**config.mk**
```make
export PLATFORM = asap7
export DESIGN_NAME = dec_scan_nx_flat
export DESIGN_NICKNAME = d
export VERILOG_FILES = /design/src/rtl/dec_scan_nx_if.sv /design/src/rtl/dec_scan_nx.sv /design/src/flat_wrapper.sv
export SDC_FILE = /design/constraint.sdc
export NUM_CORES = 1
export LEC_CHECK = 0
export BUFFER_PORTS_ARGS = -buffer_cell BUFx2_ASAP7_75t_R
export CAP_MARGIN = 10
export CORE_MARGIN = 1
export CORE_UTILIZATION = 35
export CORNER = BC
export DETAILED_ROUTE_END_ITERATION = 16
export MAX_ROUTING_LAYER = M5
export PLACE_DENSITY = 0.57
export REMOVE_ABC_BUFFERS = 1
export SETUP_SLACK_MARGIN = 40.0
export SLEW_MARGIN = 40
export SYNTH_ARGS = -nofsm -noshare
export SYNTH_HDL_FRONTEND = slang
export SYNTH_SLANG_ARGS = --single-unit
```
**constraint.sdc**
```tcl
# times in ps, capacitances in fF
create_clock -name clk -period 270 [get_ports clk]
set_input_delay 27 -clock clk [delete_from_list [all_inputs] [get_ports clk]]
set_output_delay 27 -clock clk [all_outputs]
set_load 10 [all_outputs]
```
**src/rtl/dec_scan_nx_if.sv**
```systemverilog
`default_nettype none
// +----------------------------------------------------------------------+
// | Module  : dec_scan_nx_if                                             |
// | Purpose : Bundle of control inputs and decode outputs for            |
// |           dec_scan_nx.                                               |
// |   en    : block enable (master -> slave)                             |
// |   mode  : 0 manual, 1 auto-scan (master -> slave)                    |
// |   sel   : manual index / scan start index (master -> slave)          |
// |   presc : scan dwell minus one (master -> slave)                     |
// |   D     : registered one-hot (or one-cold) select (slave -> master)  |
// |   idx   : index currently driven on D (slave -> master)              |
// |   wrap  : one-cycle pulse on scan rollover max -> 0 (slave -> master)|
// | Rev     : 1.0 - initial release                                      |
// +----------------------------------------------------------------------+
interface dec_scan_nx_if #(
  parameter int SEL_W   = 2,
  parameter int PRESC_W = 16
);
  logic                  en;
  logic                  mode;
  logic [SEL_W-1:0]      sel;
  logic [PRESC_W-1:0]    presc;
  logic [(1<<SEL_W)-1:0] D;
  logic [SEL_W-1:0]      idx;
  logic                  wrap;

  modport master (
    output en, mode, sel, presc,
    input  D, idx, wrap
  );

  modport slave (
    input  en, mode, sel, presc,
    output D, idx, wrap
  );
endinterface
`default_nettype wire

```
**src/rtl/dec_scan_nx.sv**
```systemverilog
`default_nettype none
// +----------------------------------------------------------------------+
// | Module  : dec_scan_nx                                                |
// | Purpose : Registered N-to-2^N one-hot decoder with enable, output    |
// |           polarity and an auto-scan mode (programmable prescaler,    |
// |           wrap strobe) for digit / row select lines.                 |
// | Ports   : clk   - rising-edge clock                                  |
// |           rst_n - asynchronous active-low reset                      |
// |           bus   - dec_scan_nx_if.slave (en, mode, sel, presc in;     |
// |                   D, idx, wrap out)                                  |
// | Options : `define DEC_SCAN_BLANK_EN inserts a one-cycle BLANK state  |
// |           before every scan index advance (anti-ghosting).           |
// | Rev     : 1.0 - initial release                                      |
// +----------------------------------------------------------------------+
module dec_scan_nx #(
  parameter int SEL_W      = 2,
  parameter int PRESC_W    = 16,
  parameter int ACTIVE_LOW = 0
) (
  input  wire           clk,
  input  wire           rst_n,
  dec_scan_nx_if.slave  bus
);

  localparam int OUT_W = 1 << SEL_W;

  localparam logic [1:0] ST_IDLE   = 2'd0;
  localparam logic [1:0] ST_MANUAL = 2'd1;
  localparam logic [1:0] ST_SCAN   = 2'd2;
`ifdef DEC_SCAN_BLANK_EN
  localparam logic [1:0] ST_BLANK  = 2'd3;
`endif

  // Inactive output pattern: all zeros, or all ones for one-cold outputs.
  localparam logic [OUT_W-1:0] D_OFF = (ACTIVE_LOW != 0) ? {OUT_W{1'b1}} : {OUT_W{1'b0}};
  localparam logic [SEL_W-1:0]   IDX_ONE = 1;
  localparam logic [SEL_W-1:0]   IDX_MAX = {SEL_W{1'b1}};
  localparam logic [PRESC_W-1:0] CNT_ONE = 1;

  logic [1:0]         state_q, state_d;
  logic [SEL_W-1:0]   idx_q,   idx_d;
  logic [PRESC_W-1:0] cnt_q,   cnt_d;
  logic [OUT_W-1:0]   d_q,     d_d;
  logic               wrap_q,  wrap_d;

  logic [SEL_W-1:0]   idx_inc;

  // Polarity is folded in before the flop so D comes straight off a register.
  function automatic logic [OUT_W-1:0] decode(input logic [SEL_W-1:0] i);
    logic [OUT_W-1:0] oh;
    oh    = '0;
    oh[i] = 1'b1;
    return (ACTIVE_LOW != 0) ? ~oh : oh;
  endfunction

  always_comb begin
    idx_inc = idx_q + IDX_ONE;

    state_d = state_q;
    idx_d   = idx_q;
    cnt_d   = cnt_q;
    d_d     = d_q;
    wrap_d  = 1'b0;

    if (!bus.en) begin
      // Disable wins over everything else; idx and count are frozen so a
      // later re-enable in scan mode resumes where it left off.
      state_d = ST_IDLE;
      d_d     = D_OFF;
    end else begin
      case (state_q)
        ST_IDLE: begin
          if (bus.mode) begin
            state_d = ST_SCAN;
            d_d     = decode(idx_q);
          end else begin
            state_d = ST_MANUAL;
            idx_d   = bus.sel;
            d_d     = decode(bus.sel);
          end
        end

        ST_MANUAL: begin
          // Entering scan also reloads the start index from sel.
          idx_d = bus.sel;
          d_d   = decode(bus.sel);
          if (bus.mode) begin
            state_d = ST_SCAN;
            cnt_d   = '0;
          end
        end

        ST_SCAN: begin
          if (!bus.mode) begin
            state_d = ST_MANUAL;
            idx_d   = bus.sel;
            d_d     = decode(bus.sel);
            cnt_d   = '0;
          end else if (cnt_q == bus.presc) begin
            // Equality compare: lowering presc below the running count lets
            // the counter run to its natural rollover before matching.
            cnt_d = '0;
`ifdef DEC_SCAN_BLANK_EN
            state_d = ST_BLANK;
            d_d     = D_OFF;
`else
            idx_d  = idx_inc;
            d_d    = decode(idx_inc);
            wrap_d = (idx_q == IDX_MAX);
`endif
          end else begin
            cnt_d = cnt_q + CNT_ONE;
          end
        end

`ifdef DEC_SCAN_BLANK_EN
        ST_BLANK: begin
          if (!bus.mode) begin
            state_d = ST_MANUAL;
            idx_d   = bus.sel;
            d_d     = decode(bus.sel);
            cnt_d   = '0;
          end else begin
            // wrap lines up with the new index 0, not with the blank cycle.
            state_d = ST_SCAN;
            idx_d   = idx_inc;
            d_d     = decode(idx_inc);
            wrap_d  = (idx_q == IDX_MAX);
            cnt_d   = '0;
          end
        end
`endif

        default: begin
          state_d = ST_IDLE;
          d_d     = D_OFF;
        end
      endcase
    end
  end

  always_ff @(posedge clk or negedge rst_n) begin
    if (!rst_n) begin
      state_q <= ST_IDLE;
      idx_q   <= '0;
      cnt_q   <= '0;
      d_q     <= D_OFF;
      wrap_q  <= 1'b0;
    end else begin
      state_q <= state_d;
      idx_q   <= idx_d;
      cnt_q   <= cnt_d;
      d_q     <= d_d;
      wrap_q  <= wrap_d;
    end
  end

  assign bus.D    = d_q;
  assign bus.idx  = idx_q;
  assign bus.wrap = wrap_q;

endmodule
`default_nettype wire

```
**src/flat_wrapper.sv**
```systemverilog
// flat-port wrapper written by rule: the top's interface ports become plain ports
module dec_scan_nx_flat 
#(
  parameter int SEL_W      = 2,
  parameter int PRESC_W    = 16,
  parameter int ACTIVE_LOW = 0
)
  (clk, rst_n, bus_en, bus_mode, bus_sel, bus_presc, bus_D, bus_idx, bus_wrap);
  dec_scan_nx_if #(.SEL_W(SEL_W), .PRESC_W(PRESC_W)) bus_i ();
  input  wire clk;
  input  wire rst_n;
  input wire logic [$bits(bus_i.en)-1:0] bus_en;
  input wire logic [$bits(bus_i.mode)-1:0] bus_mode;
  input wire logic [$bits(bus_i.sel)-1:0] bus_sel;
  input wire logic [$bits(bus_i.presc)-1:0] bus_presc;
  output wire logic [$bits(bus_i.D)-1:0] bus_D;
  output wire logic [$bits(bus_i.idx)-1:0] bus_idx;
  output wire logic [$bits(bus_i.wrap)-1:0] bus_wrap;
  assign bus_i.en = bus_en;
  assign bus_i.mode = bus_mode;
  assign bus_i.sel = bus_sel;
  assign bus_i.presc = bus_presc;
  assign bus_D = bus_i.D;
  assign bus_idx = bus_i.idx;
  assign bus_wrap = bus_i.wrap;
  dec_scan_nx #(.SEL_W(SEL_W), .PRESC_W(PRESC_W), .ACTIVE_LOW(ACTIVE_LOW)) u_core (.clk(clk), .rst_n(rst_n), .bus(bus_i));
endmodule
```
After elaboration in Yosys (flattened, before gate mapping)
Cells that the tools add are included.

word-level totals
  bits in registers = 25
  output and inout port bits = 7
  logic and storage cells = 60

cells by class
  add/sub/neg operators = 2
  magnitude comparators = 6
  equal/unequal tests = 10
  muxes and demuxes = 28
  reductions and logical operators = 9

operators by type and width
  cell                                                                                 number
  16-bit two-way mux                                                                   3
  16-bit case mux with 2 select lines                                                  1
  16-bit by 1-bit adder with 16-bit output, second input constant                      1
  16-bit equality test                                                                 1
  4-bit two-way mux                                                                    4
  2-bit two-way mux                                                                    7
  2-bit case mux with 3 select lines                                                   2
  4-bit case mux with 3 select lines                                                   1
  2-bit by 3-bit < comparator with 1-bit output, second input constant                 3
  1-bit two-way mux                                                                    7
  1-bit demux with 2-bit select                                                        3
  2-bit by 1-bit greater-or-equal comparator with 1-bit output, second input constant  3
  3-bit inequality test, second input constant                                         2
  2-bit equality test, second input constant                                           2
  2-bit inequality test, second input constant                                         2
  4-bit by 3-bit inequality test with 1-bit output, second input constant              1
  4-bit AND reduction                                                                  1
  1-bit logical AND                                                                    3
  3-bit by 2-bit inequality test with 1-bit output, second input constant              1
  3-bit AND reduction                                                                  1
  3-bit nonzero test                                                                   1
  2-bit by 1-bit adder with 2-bit output, second input constant                        1
  2-bit by 1-bit equality test with 1-bit output, second input constant                1
  2-bit zero test                                                                      1
  2 further kinds                                                                      2

Logic depth before layout (Yosys ltp)
Gate-level depths: netlist of the first run.

  word-level depth = 9
  depth in mapped cells = 8
  mapped depth without buffers = 6

Worst setup path before layout of the first run
Ideal clock, no wire load.

  path type = register to register
  start = register u_core.cnt_q[5]
  end = register u_core.cnt_q[13]
  setup time = 14.6 ps
  data arrival time = 222.5 ps
  data required time = 255.4 ps
  setup slack = 32.9 ps
  cell stages (with the launch flop) = 7
  clock period less this slack = 237.1 ps
  cells stage by stage = DFFASRHQNx1 -> OR5x1 -> OR3x1 -> OR3x2 -> OR4x1 -> XOR2x2 -> AND2x4

between the ends
  word-level cells in the longest chain between the ends = 4
  elaborated cells between the ends (all ways) = 5

ends and longest elaborated chain
  item                                                                                     RTL line                               source
  start, declared                                                                          dec_scan_nx.sv:42                      logic [PRESC_W-1:0] cnt_q, cnt_d;
  start signal, assigned                                                                   dec_scan_nx.sv:152                     cnt_q <= cnt_d;
  16-bit by 1-bit adder with 16-bit output / 16-bit equality test (equally long branches)  dec_scan_nx.sv:112, dec_scan_nx.sv:99
  16-bit two-way mux (*)                                                                   dec_scan_nx.sv:99                      end else if (cnt_q == bus.presc) begin
  16-bit two-way mux (*)                                                                   dec_scan_nx.sv:94                      if (!bus.mode) begin
  16-bit case mux with 2 select lines (*)                                                  dec_scan_nx.sv:71                      case (state_q)

Every way passes the cells marked *; elsewhere a longest branch is shown, timed or not.
A chain may end at the register's enable or synchronous reset.

Worst setup path in the final report of the first run
  start = register u_core.cnt_q[6]
  end = register u_core.cnt_q[13]

The elaborated chain is that of the path after synthesis.

==> results of run 1 <==
[stage by stage]
| stage | cell area [um2] | setup WS, ps |
|---|---|---|
| after floorplan | 25.6 | 30.1 |
| after global placement | 29.9 | 31.0 |
| after detailed placement | 29.9 | 30.0 |
| after CTS | 31.4 | 38.8 |
| after global routing | 31.5 | 31.4 |
| final | 31.5 | 37.3 |
[placed cells by master (no fill, tap or decap), drive strengths merged]
cell / n
BUF: 51
DFFASRHQN: 25
TIEHI: 25
XOR2: 18
INV: 17
AND3: 17
OR3: 11
AND2: 10
AO21: 10
NAND2: 8
OAI21: 7
AOI21: 5
NOR2: 5
AND4: 4
OA21: 4
OA211: 4
AND5: 4
OR4: 4
AO32: 3
AO33: 3
OR5: 2
OR2: 1
OAI22: 1
AO22: 1
NAND3: 1
OA22: 1
XNOR2: 1
AOI221: 1
[layout make-up]
cell class / count / share of cell area
multi-input combinational: 126 / 0.454
sequential: 25 / 0.301
timing repair buffer: 48 / 0.121
tap: 62 / 0.0574
tie: 25 / 0.0347
inverter: 16 / 0.0222
clock buffer: 3 / 0.00694
clock inverter: 1 / 0.00324
[report_power, final]
part / switching, mW / internal [mW] / total (mW)
clock network: 0.0481 / 0.0188 / 0.0670
registers: 0.0131 / 0.106 / 0.119
logic: 0.0742 / 0.0695 / 0.144
[timing repair]
action / 4_1_cts / 5_1_grt
hold buffers: 1 / 1
pin swaps: 3 / 5
setup endpoints to repair: 5 / 2
setup buffers: 11 / 1
hold endpoints to repair: 25 / 1
[worst paths after layout]
| check | start | to | slack (ps) |
|---|---|---|---|
| max reg2reg | u_core.cnt_q[6] | u_core.cnt_q[13] | 37 |
| min in group asynchronous | rst_n | u_core.cnt_q[13] | 6 |
| max | u_core.cnt_q[6] | u_core.cnt_q[13] | 37 |
| min | bus_sel[1] | u_core.bus.idx[1] | 4 |
| min reg2reg | u_core.cnt_q[15] | u_core.cnt_q[15] | 43 |
| max in group asynchronous | rst_n | u_core.cnt_q[9] | 244 |
[kinds of logic after synthesis]
group	after synthesis	synth area share
AO/OA/AOI/OAI	40	0.181
buffers and inverters	25	0.0582
AND/OR/NAND/NOR	67	0.264
XOR/XNOR	19	0.120
other	1	0.00173
flip-flops	25	0.375
[registers in the layout (all words and copies together) (netlist names)]
name	count
u_core.state_q	2
u_core.bus.D	4
u_core.bus.idx	2
u_core.bus.wrap	1
u_core.cnt_q	16
[per-layer routing]
layer | track usage | part of all wire | vias up
M1 | - | - | 740
M6 | - | 0 | 0
M3 | 0.113 | 0.49 | 106
M4 | 0.00992 | 0.062 | 23
M7 | - | 0 | -
M2 | 0.133 | 0.40 | 1020
M5 | 0.0207 | 0.040 | 0
[critical path, cell delays in order, from the launching register on]
cell	delay [ps]
DFFASRHQNx1_ASAP7_75t_R	57
OR5x1_ASAP7_75t_R	37
OR3x1_ASAP7_75t_R	27
OR3x2_ASAP7_75t_R	29
OR4x1_ASAP7_75t_R	34
XOR2x2_ASAP7_75t_R	28
AND2x4_ASAP7_75t_R	13
==> impl_summary.txt, run 1 <==
----------------------------------------------------
[Run status]
  Status ... complete, no violations

[Layout]
  Nets@finish ... 267
  Post-Route Utilization ... 0.447
  Area taken by multi-input logic gates ... 14.3 um2
  Final instance count without filler cells ... 306
  Number of antenna diodes ... 0
  Fraction of final layout cells with drive strength greater than 1 ... 0.426
  Synthesis-to-finish area growth ... 24.6%
  Final-layout fill cell count ... 398
  Sequential standard cell area ... 9.48 um2

[Drt]
  M3 Wirelength ... 248 um
  Post-DR vias/cell ... 6.17
  Detailed-routing iteration count for the pre-antenna-repair pass ... 4
  Routed length per placed instance ... 1.64 um
  Total detailed-routing wirelength ... 502 um
  Total routed wire length on the M2 layer ... 201 um
  Routed wire length on M4 ... 31 um
  Final ANT Viol Nets ... 0
  DRC viols ... 0
  1st-iter DRT viols ... 27
  Vias ... 1889

[Floorplan]
  Number of top-level pins ... 29
  Die Span Y ... 10.5 um
  Die extent in x ... 10.5 um
  Row count ... 31
  Die footprint ... 110 um2
  Initial core utilization ... 0.359
  Area inside the core boundary ... 70.5 um2

[Timing]
  Setup repair after global routing missed its margin ... yes
  Worst slew margin relative to its limit ... 0.746
  Highest attainable clock frequency ... 4.30 GHz
  Minimum clock period ... 233 ps
  Accumulated negative setup slack ... 0 ps
  Final-report setup violation count ... 0
  Maximum clock skew at final layout ... 4.18 ps
  Final hold violation count ... 0
  Final clock period utilization by the worst path ... 0.862
  Worst slack on hold paths ... 3.58 ps
  Transition time at the pin with the least slew margin ... 81.4 ps
  Number of slew-limit violations in the final report ... 0

[Setup path]
  Worst EP required ... 300 ps
  Endpoint class of the critical path ... register
  Worst Setup Path Type ... register to register
  Endpoint arrival time on the critical path ... 262 ps
  Setup crit start kind ... register
  Worst-path maximum fanout ... 4
  Length in cells of the worst reg-to-reg path ... 6

[Pwr]
  Leakage power ... 17.4 nW
  Overall power of the completed layout ... 0.330 mW
  Maximum resistive drop on vdd ... 2.67 mV
  Areal power density over the cells ... 10500 nW/um2

[Placed design]
  Total half-perimeter wirelength after legalization and detailed placement ... 374 um
  Weighted congestion at the end of routability-driven global placement ... 0.541
  Cell count after placement ... 288
  IO Port Bufs ... 28

[Clock network]
  TritonCTS buffer count ... 3
  # H-tree levels ... 1
  Buffer depth of the longest clock path ... 2
  Clock tree from TritonCTS ... done
  Number of sinks driven by the clock tree ... 25
  Clock transition at path regs ... 36 ps
  Clock latency at the later pin of the worst-skew pair ... 39 ps
  Root buf cell ... BUFx2_ASAP7_75t_R
  CTS-repair resized insts ... 0

[Global routing]
  Via count of the first global-routing pass ... 1752
  Pin count of the biggest net entering global routing ... 26
  Wire length of the first global-routing pass ... 811 um
  Total routing usage reported by global routing ... 0.0740
  Congestion Overflow GR ... 0

[Synthesis]
  Post-synthesis instance total ... 177
  Number of warning messages in the yosys log ... 1
  Area share of the largest cell type after synthesis ... 0.375
  Synthesized area divided by synthesized cell count ... 0.143 um2
  Fraction of registers with async set or reset after synthesis ... 1.00
  #FFs+latches synth ... 25
  Leading post-synthesis cells by cell area ... DFFASRHQNx1_ASAP7_75t_R 37%, XOR2x2_ASAP7_75t_R 11%, AND3x1_ASAP7_75t_R 5.5%
  Number of distinct library cells after synthesis ... 39
  Most common library cells after synthesis ... 25 x DFFASRHQNx1_ASAP7_75t_R, 18 x XOR2x2_ASAP7_75t_R, 16 x AND3x1_ASAP7_75t_R, 16 x INVx1_ASAP7_75t_R
  Most common flop cell mapped by yosys ... DFFASRHQNx1_ASAP7_75t_R
  Cell accounting for the most synthesized area ... DFFASRHQNx1_ASAP7_75t_R
  Netlist Area Pre-Place ... 25.3 um2
  Post-synthesis sequential area ratio ... 0.375
  Leading cell type by number of instances after synthesis ... DFFASRHQNx1_ASAP7_75t_R

[Hold path]
  Type of the tightest min-delay check ... primary input to register
  Worst hold path cell count ... 3

[Flow run]
  Number of maximum-capacitance violations ... 0

----------------------------------------------------
(Power assumes the default switching activity.)
==> run 2, diff against run 1 <==
--- a/config.mk
+++ b/config.mk
@@ -7,6 +7,7 @@
 export LEC_CHECK = 0
 export BUFFER_PORTS_ARGS = -buffer_cell BUFx2_ASAP7_75t_R
 export CAP_MARGIN = 10
+export CORE_ASPECT_RATIO = 1.5
 export CORE_MARGIN = 1
 export CORE_UTILIZATION = 35
 export CORNER = BC
@@ -15,7 +16,7 @@
 export PLACE_DENSITY = 0.57
 export REMOVE_ABC_BUFFERS = 1
 export SETUP_SLACK_MARGIN = 40.0
-export SLEW_MARGIN = 40
+export SLEW_MARGIN = 15
 export SYNTH_ARGS = -nofsm -noshare
 export SYNTH_HDL_FRONTEND = slang
 export SYNTH_SLANG_ARGS = --single-unit
==> run 2 against run 1 <==
Via count fell by 0.85%. First-iteration DRC count rose by 7.4%. Utilization rose by 0.28 points. Worst setup slack improved by 5.8 ps. Clock power fell by 3.4%.
==> impl_summary.txt, run 2 (synthesized netlist as in run 1, its figures left out) <==
----------------------------------------------------
[Drt]
  Vias ... 1873
  Total detailed-routing wirelength ... 529 um
  1st-iter DRT viols ... 29
  DRC viols ... 0
  Routed length per placed instance ... 1.66 um
  Post-DR vias/cell ... 5.87
  Final ANT Viol Nets ... 0
  Detailed-routing iteration count for the pre-antenna-repair pass ... 2

[Timing]
  Final clock period utilization by the worst path ... 0.841
  Smallest setup slack after layout ... 43.0 ps
  Number of slew-limit violations in the final report ... 0
  Highest attainable clock frequency ... 4.41 GHz
  Transition time at the pin with the least slew margin ... 82.9 ps
  Final-report setup violation count ... 0
  Maximum clock skew at final layout ... 4.91 ps
  Worst slew margin relative to its limit ... 0.741
  Worst slack on hold paths ... 2.59 ps
  Setup repair after global routing missed its margin ... yes
  Final hold violation count ... 0
  Accumulated negative setup slack ... 0 ps
  Minimum clock period ... 227 ps

[Setup path]
  Setup crit start kind ... register
  Number of buffers and inverters on the critical path ... 0
  Worst EP required ... 300 ps
  Largest stage delay on the critical path ... 52 ps
  Worst-path maximum fanout ... 4
  Worst Setup Path Type ... register to register
  Critical Path, Cell by Cell ... OR5x1 -> OR3x1 -> OR3x2 -> OR4x1 -> XOR2x2 -> AND2x4
  Cell type of the slowest stage on the worst timing path ... DFFASRHQNx1_ASAP7_75t_R
  Top cell family by delay on the critical path ... simple AND/OR/NAND/NOR gates
  Endpoint class of the critical path ... register
  Endpoint arrival time on the critical path ... 257 ps

[Layout]
  Most common library cell in the layout ignoring fill and taps ... BUFx2_ASAP7_75t_R
  Area taken by multi-input logic gates ... 14.3 um2
  Commonest non-fill, non-tap cells in the layout ... 32 x BUFx2_ASAP7_75t_R, 25 x DFFASRHQNx1_ASAP7_75t_R, 25 x TIEHIx1_ASAP7_75t_R, 18 x XOR2x2_ASAP7_75t_R
  Post-Route Utilization ... 0.450
  Post-route cell area ... 31.9 um2
  Nets@finish ... 266
  Sequential standard cell area ... 9.48 um2
  Register with the highest flop count ... u_core.cnt_q
  Final-layout fill cell count ... 439
  Fraction of final layout cells with drive strength greater than 1 ... 0.424
  Synthesis-to-finish area growth ... 26.1%
  Number of antenna diodes ... 0
  Flip-flop count of the largest register after layout ... 16

[Clock network]
  Buffer depth of the longest clock path ... 2
  Root buf cell ... BUFx2_ASAP7_75t_R
  Clock transition at path regs ... 35 ps
  Number of sinks driven by the clock tree ... 25
  TritonCTS buffer count ... 3
  # H-tree levels ... 1
  Clock tree from TritonCTS ... done
  Clock latency at the later pin of the worst-skew pair ... 40 ps

[Floorplan]
  Area inside the core boundary ... 70.9 um2
  Die extent in x ... 8.94 um
  Die Span Y ... 12.4 um
  Row count ... 38
  Initial core utilization ... 0.357
  Die footprint ... 111 um2
  Number of top-level pins ... 29

[Placed design]
  Total half-perimeter wirelength after legalization and detailed placement ... 407 um
  Cell Area, Placed ... 30.4 um2
  Weighted congestion at the end of routability-driven global placement ... 0.594
  Placement-stage worst setup slack ... 29.8 ps
  IO Port Bufs ... 28

[Pwr]
  Maximum resistive drop on vdd ... 2.97 mV
  Leakage power ... 17.4 nW
  Areal power density over the cells ... 10200 nW/um2

[Global routing]
  Total routing usage reported by global routing ... 0.0808
  Pin count of the biggest net entering global routing ... 26
  Via count of the first global-routing pass ... 1823
  Congestion Overflow GR ... 0
  Wire length of the first global-routing pass ... 848 um

[Run status]
  Status ... complete, no violations

[Flow run]
  Number of maximum-capacitance violations ... 0

[Hold path]
  Type of the tightest min-delay check ... primary input to register

----------------------------------------------------
[run 2: cell types whose count changed in the layout (fill, tap and decap cells not counted), sizes merged]
cell,previous run,this run
BUF,51,50
[run 2: cell type report]
| class | count | share of cell area |
|---|---|---|
| clock inverters | 1 | 0.00274 |
| inverters | 16 | 0.0219 |
| tie cells | 25 | 0.0343 |
| repair buffers | 47 | 0.119 |
| clock buffers | 3 | 0.00686 |
| well taps | 76 | 0.0695 |
| flip-flops and latches | 25 | 0.297 |
| multi-input cells | 126 | 0.448 |
[run 2: worst paths after layout]
| kind | start | to | cells past startpoint | slack (ps) |
|---|---|---|---|---|
| min in group asynchronous | rst_n | u_core.cnt_q[13] | 2 | 6 |
| setup / recovery | u_core.cnt_q[4] | u_core.cnt_q[13] | 6 | 43 |
| max in group asynchronous | rst_n | u_core.cnt_q[1] | 2 | 242 |
| setup reg to reg | u_core.cnt_q[4] | u_core.cnt_q[13] | 6 | 43 |
| hold reg to reg | u_core.cnt_q[15] | u_core.cnt_q[15] | 1 | 43 |
| hold / removal | bus_mode | u_core.state_q[1] | 2 | 3 |
[run 2: per-stage QoR]
stage | cells | power [mW]
floorplan | 192 | 0.219
global placement | 302 | 0.254
detailed placement | 302 | 0.254
CTS | 316 | 0.327
global route | 319 | 0.338
finish | 319 | 0.326
[run 2: layer usage]
metal / GRT usage / up-vias / routed length, um
M2: 0.118 / 1049 / 186
M1: - / 738 / -
M4: 0.00908 / 19 / 18
M3: 0.144 / 67 / 299
M6: - / 0 / 0
M7: - / - / 0
M5: 0.0266 / 0 / 24
[run 2: power breakdown]
group          leakage, nW  total (mW)  internal (mW)  switching, mW
Sequential            2.59       0.120          0.106         0.0146
Combinational         14.6       0.141         0.0679         0.0730
Clock                0.196      0.0647         0.0179         0.0468
[run 2: what timing repair did]
| item | 4_1_cts | 5_1_grt |
|---|---|---|
| hold buffers | 1 | 0 |
| gates resized for setup | 0 | 0 |
| endpoints found under the hold margin | 25 | 0 |
| endpoints found under the setup margin | 3 | 5 |
| gates cloned | 0 | 0 |
| pin swaps | 3 | 5 |
| setup buffers | 9 | 3 |
==> run 3, diff against run 2 <==
==> constraint.sdc (replaced) <==
# times in ps, capacitances in fF
create_clock -name clk -period 238 [get_ports clk]
set_input_delay 23.8 -clock clk [delete_from_list [all_inputs] [get_ports clk]]
set_output_delay 23.8 -clock clk [all_outputs]
set_load 10 [all_outputs]
==> run 3 against run 2 <==
Global-route usage increased by 0.26 points. Die area unchanged. Wire length increased by 2.6%. Worst setup slack got worse by 23 ps. Sequential cell count unchanged. Clock power increased by 17%. Sequential power increased by 12%. First-iteration DRC count decreased by 14%.
==> impl_summary.txt, run 3 (synthesized netlist as in run 1, its figures left out) <==
----------------------------------------------------
[Drt]
  DRC viols ... 0
  Routed length per placed instance ... 1.58 um
  Total detailed-routing wirelength ... 543 um
  1st-iter DRT viols ... 25
  Detailed-routing iteration count for the pre-antenna-repair pass ... 4
  Post-DR vias/cell ... 5.74
  Final ANT Viol Nets ... 0
  Vias ... 1975

[Layout]
  Sequential standard cell area ... 9.48 um2
  Nets@finish ... 291
  Post-route cell area ... 34.4 um2
  Area taken by multi-input logic gates ... 14.4 um2
  Final-layout fill cell count ... 440
  Fraction of final layout cells with drive strength greater than 1 ... 0.493
  Number of antenna diodes ... 0
  Synthesis-to-finish area growth ... 36.1%
  Most common library cell in the layout ignoring fill and taps ... BUFx3_ASAP7_75t_R
  Flip-flop count of the largest register after layout ... 16
  Register with the highest flop count ... u_core.cnt_q
  Commonest non-fill, non-tap cells in the layout ... 35 x BUFx3_ASAP7_75t_R, 34 x BUFx2_ASAP7_75t_R, 25 x DFFASRHQNx1_ASAP7_75t_R, 25 x TIEHIx1_ASAP7_75t_R, 18 x XOR2x2_ASAP7_75t_R

[Pwr]
  Overall power of the completed layout ... 0.378 mW
  Maximum resistive drop on vdd ... 3.08 mV
  Areal power density over the cells ... 11000 nW/um2
  Leakage power ... 21.2 nW

[Clock network]
  Clock transition at path regs ... 36 ps
  Clock latency at the later pin of the worst-skew pair ... 39 ps
  Clock tree from TritonCTS ... done
  Root buf cell ... BUFx2_ASAP7_75t_R
  # H-tree levels ... 1
  Buffer depth of the longest clock path ... 2
  Number of sinks driven by the clock tree ... 25
  TritonCTS buffer count ... 3

[Floorplan]
  Row count ... 38
  Die Span Y ... 12.4 um
  Die footprint ... 111 um2
  Number of top-level pins ... 29
  Area inside the core boundary ... 70.9 um2
  Initial core utilization ... 0.357
  Die extent in x ... 8.94 um

[Timing]
  Worst slew margin relative to its limit ... 0.740
  Final hold violation count ... 0
  Transition time at the pin with the least slew margin ... 83.1 ps
  Final clock period utilization by the worst path ... 0.918
  Smallest setup slack after layout ... 19.6 ps
  Number of slew-limit violations in the final report ... 0
  Setup repair after global routing missed its margin ... yes
  Final-report setup violation count ... 0
  Highest attainable clock frequency ... 4.58 GHz
  Maximum clock skew at final layout ... 4.40 ps
  Minimum clock period ... 218 ps

[Global routing]
  Via count of the first global-routing pass ... 1965
  Wire length of the first global-routing pass ... 897 um
  Congestion Overflow GR ... 0
  Total routing usage reported by global routing ... 0.0834
  Pin count of the biggest net entering global routing ... 26

[Hold path]
  Type of the tightest min-delay check ... primary input to async pin

[Setup path]
  Number of buffers and inverters on the critical path ... 0
  Largest stage delay on the critical path ... 49 ps
  Cell type of the slowest stage on the worst timing path ... DFFASRHQNx1_ASAP7_75t_R
  Length in cells of the worst reg-to-reg path ... 6
  Endpoint class of the critical path ... register
  Worst-path maximum fanout ... 4
  Capturing point of the worst reg2reg path ... u_core.cnt_q[13]
  Critical Path, Cell by Cell ... OR5x1 -> OR3x1 -> OR3x2 -> OR4x1 -> XOR2x2 -> AND2x4
  Worst Setup Path Type ... register to register
  Top cell family by delay on the critical path ... simple AND/OR/NAND/NOR gates
  Setup crit start kind ... register
  Beginning of the critical path ... u_core.cnt_q[5]
  Worst EP required ... 267 ps
  Endpoint arrival time on the critical path ... 247 ps
  Register-to-register path setup slack ... 20 ps
  Critical register-to-register path startpoint ... u_core.cnt_q[5]

[Placed design]
  IO Port Bufs ... 28
  Cell Area, Placed ... 31.9 um2
  Placement-stage worst setup slack ... 10.1 ps
  Weighted congestion at the end of routability-driven global placement ... 0.607
  Total half-perimeter wirelength after legalization and detailed placement ... 422 um

[Run status]
  Status ... complete, no violations

[Flow run]
  Number of maximum-capacitance violations ... 0

----------------------------------------------------
==> run 3: changes by cell type in the layout (fill, tap and decap cells not counted), sizes merged <==
cell / before / now
BUF: 50 / 75
==> run 3: routing by layer <==
layer,vias up,routed length (um),GRT usage,part of all wire
M7,-,0,-,0
M6,0,0,-,0
M5,0,19,0.0197,0.035
M4,19,28,0.0114,0.052
M3,79,299,0.150,0.55
M2,1089,195,0.126,0.36
M1,788,-,-,-
==> run 3: worst max path at each step <==
stage,cells past startpoint,end
floorplan,6,u_core.cnt_q[5]
global placement,6,u_core.cnt_q[13]
detailed placement,6,u_core.cnt_q[13]
CTS,6,u_core.cnt_q[13]
global route,6,u_core.cnt_q[13]
finish,6,u_core.cnt_q[13]
==> run 3: report_power, final <==
| group | total [mW] | internal [mW] | switching [mW] |
|---|---|---|---|
| sequential | 0.135 | 0.120 | 0.0152 |
| clock | 0.0754 | 0.0204 | 0.0550 |
| combinational | 0.167 | 0.0819 | 0.0853 |
| total | 0.378 | 0.222 | 0.156 |
==> run 3: through the flow <==
step / hold WS, ps / instances / utilization / TNS [ps]
2_1_floorplan: 6.90 / 192 / - / -2.63
3_3_place_gp: 40.3 / 319 / 0.450 / 0
3_5_place_dp: 39.7 / 319 / 0.450 / 0
4_1_cts: 0.128 / 341 / 0.480 / 0
5_1_grt: 1.42 / 344 / 0.486 / 0
6_report: 1.89 / 344 / 0.486 / 0
==> run 3: cell type report <==
| cell class | instances | area share |
|---|---|---|
| multi-input cells | 126 | 0.419 |
| repair buffers | 72 | 0.180 |
| clock buffers | 3 | 0.00635 |
| tie cells | 25 | 0.0318 |
| clock inverters | 1 | 0.00254 |
| inverters | 16 | 0.0212 |
| flip-flops and latches | 25 | 0.275 |
| well taps | 76 | 0.0644 |
==> run 3: worst reg2reg max path: stages (launching register included) <==
cell and delay, ps:
DFFASRHQNx1_ASAP7_75t_R 49, OR5x1_ASAP7_75t_R 36, OR3x1_ASAP7_75t_R 23, OR3x2_ASAP7_75t_R 28, OR4x1_ASAP7_75t_R 32, XOR2x2_ASAP7_75t_R 28
AND2x4_ASAP7_75t_R 13
==> run 3: what timing repair did <==
action | 4_1_cts | 5_1_grt
hold endpoints to repair | 26 | 1
hold buffers | 2 | 1
endpoints found under the setup margin | 20 | 23
pin swaps | 21 | 11
gates resized for setup | 8 | 3
setup buffers | 16 | 2
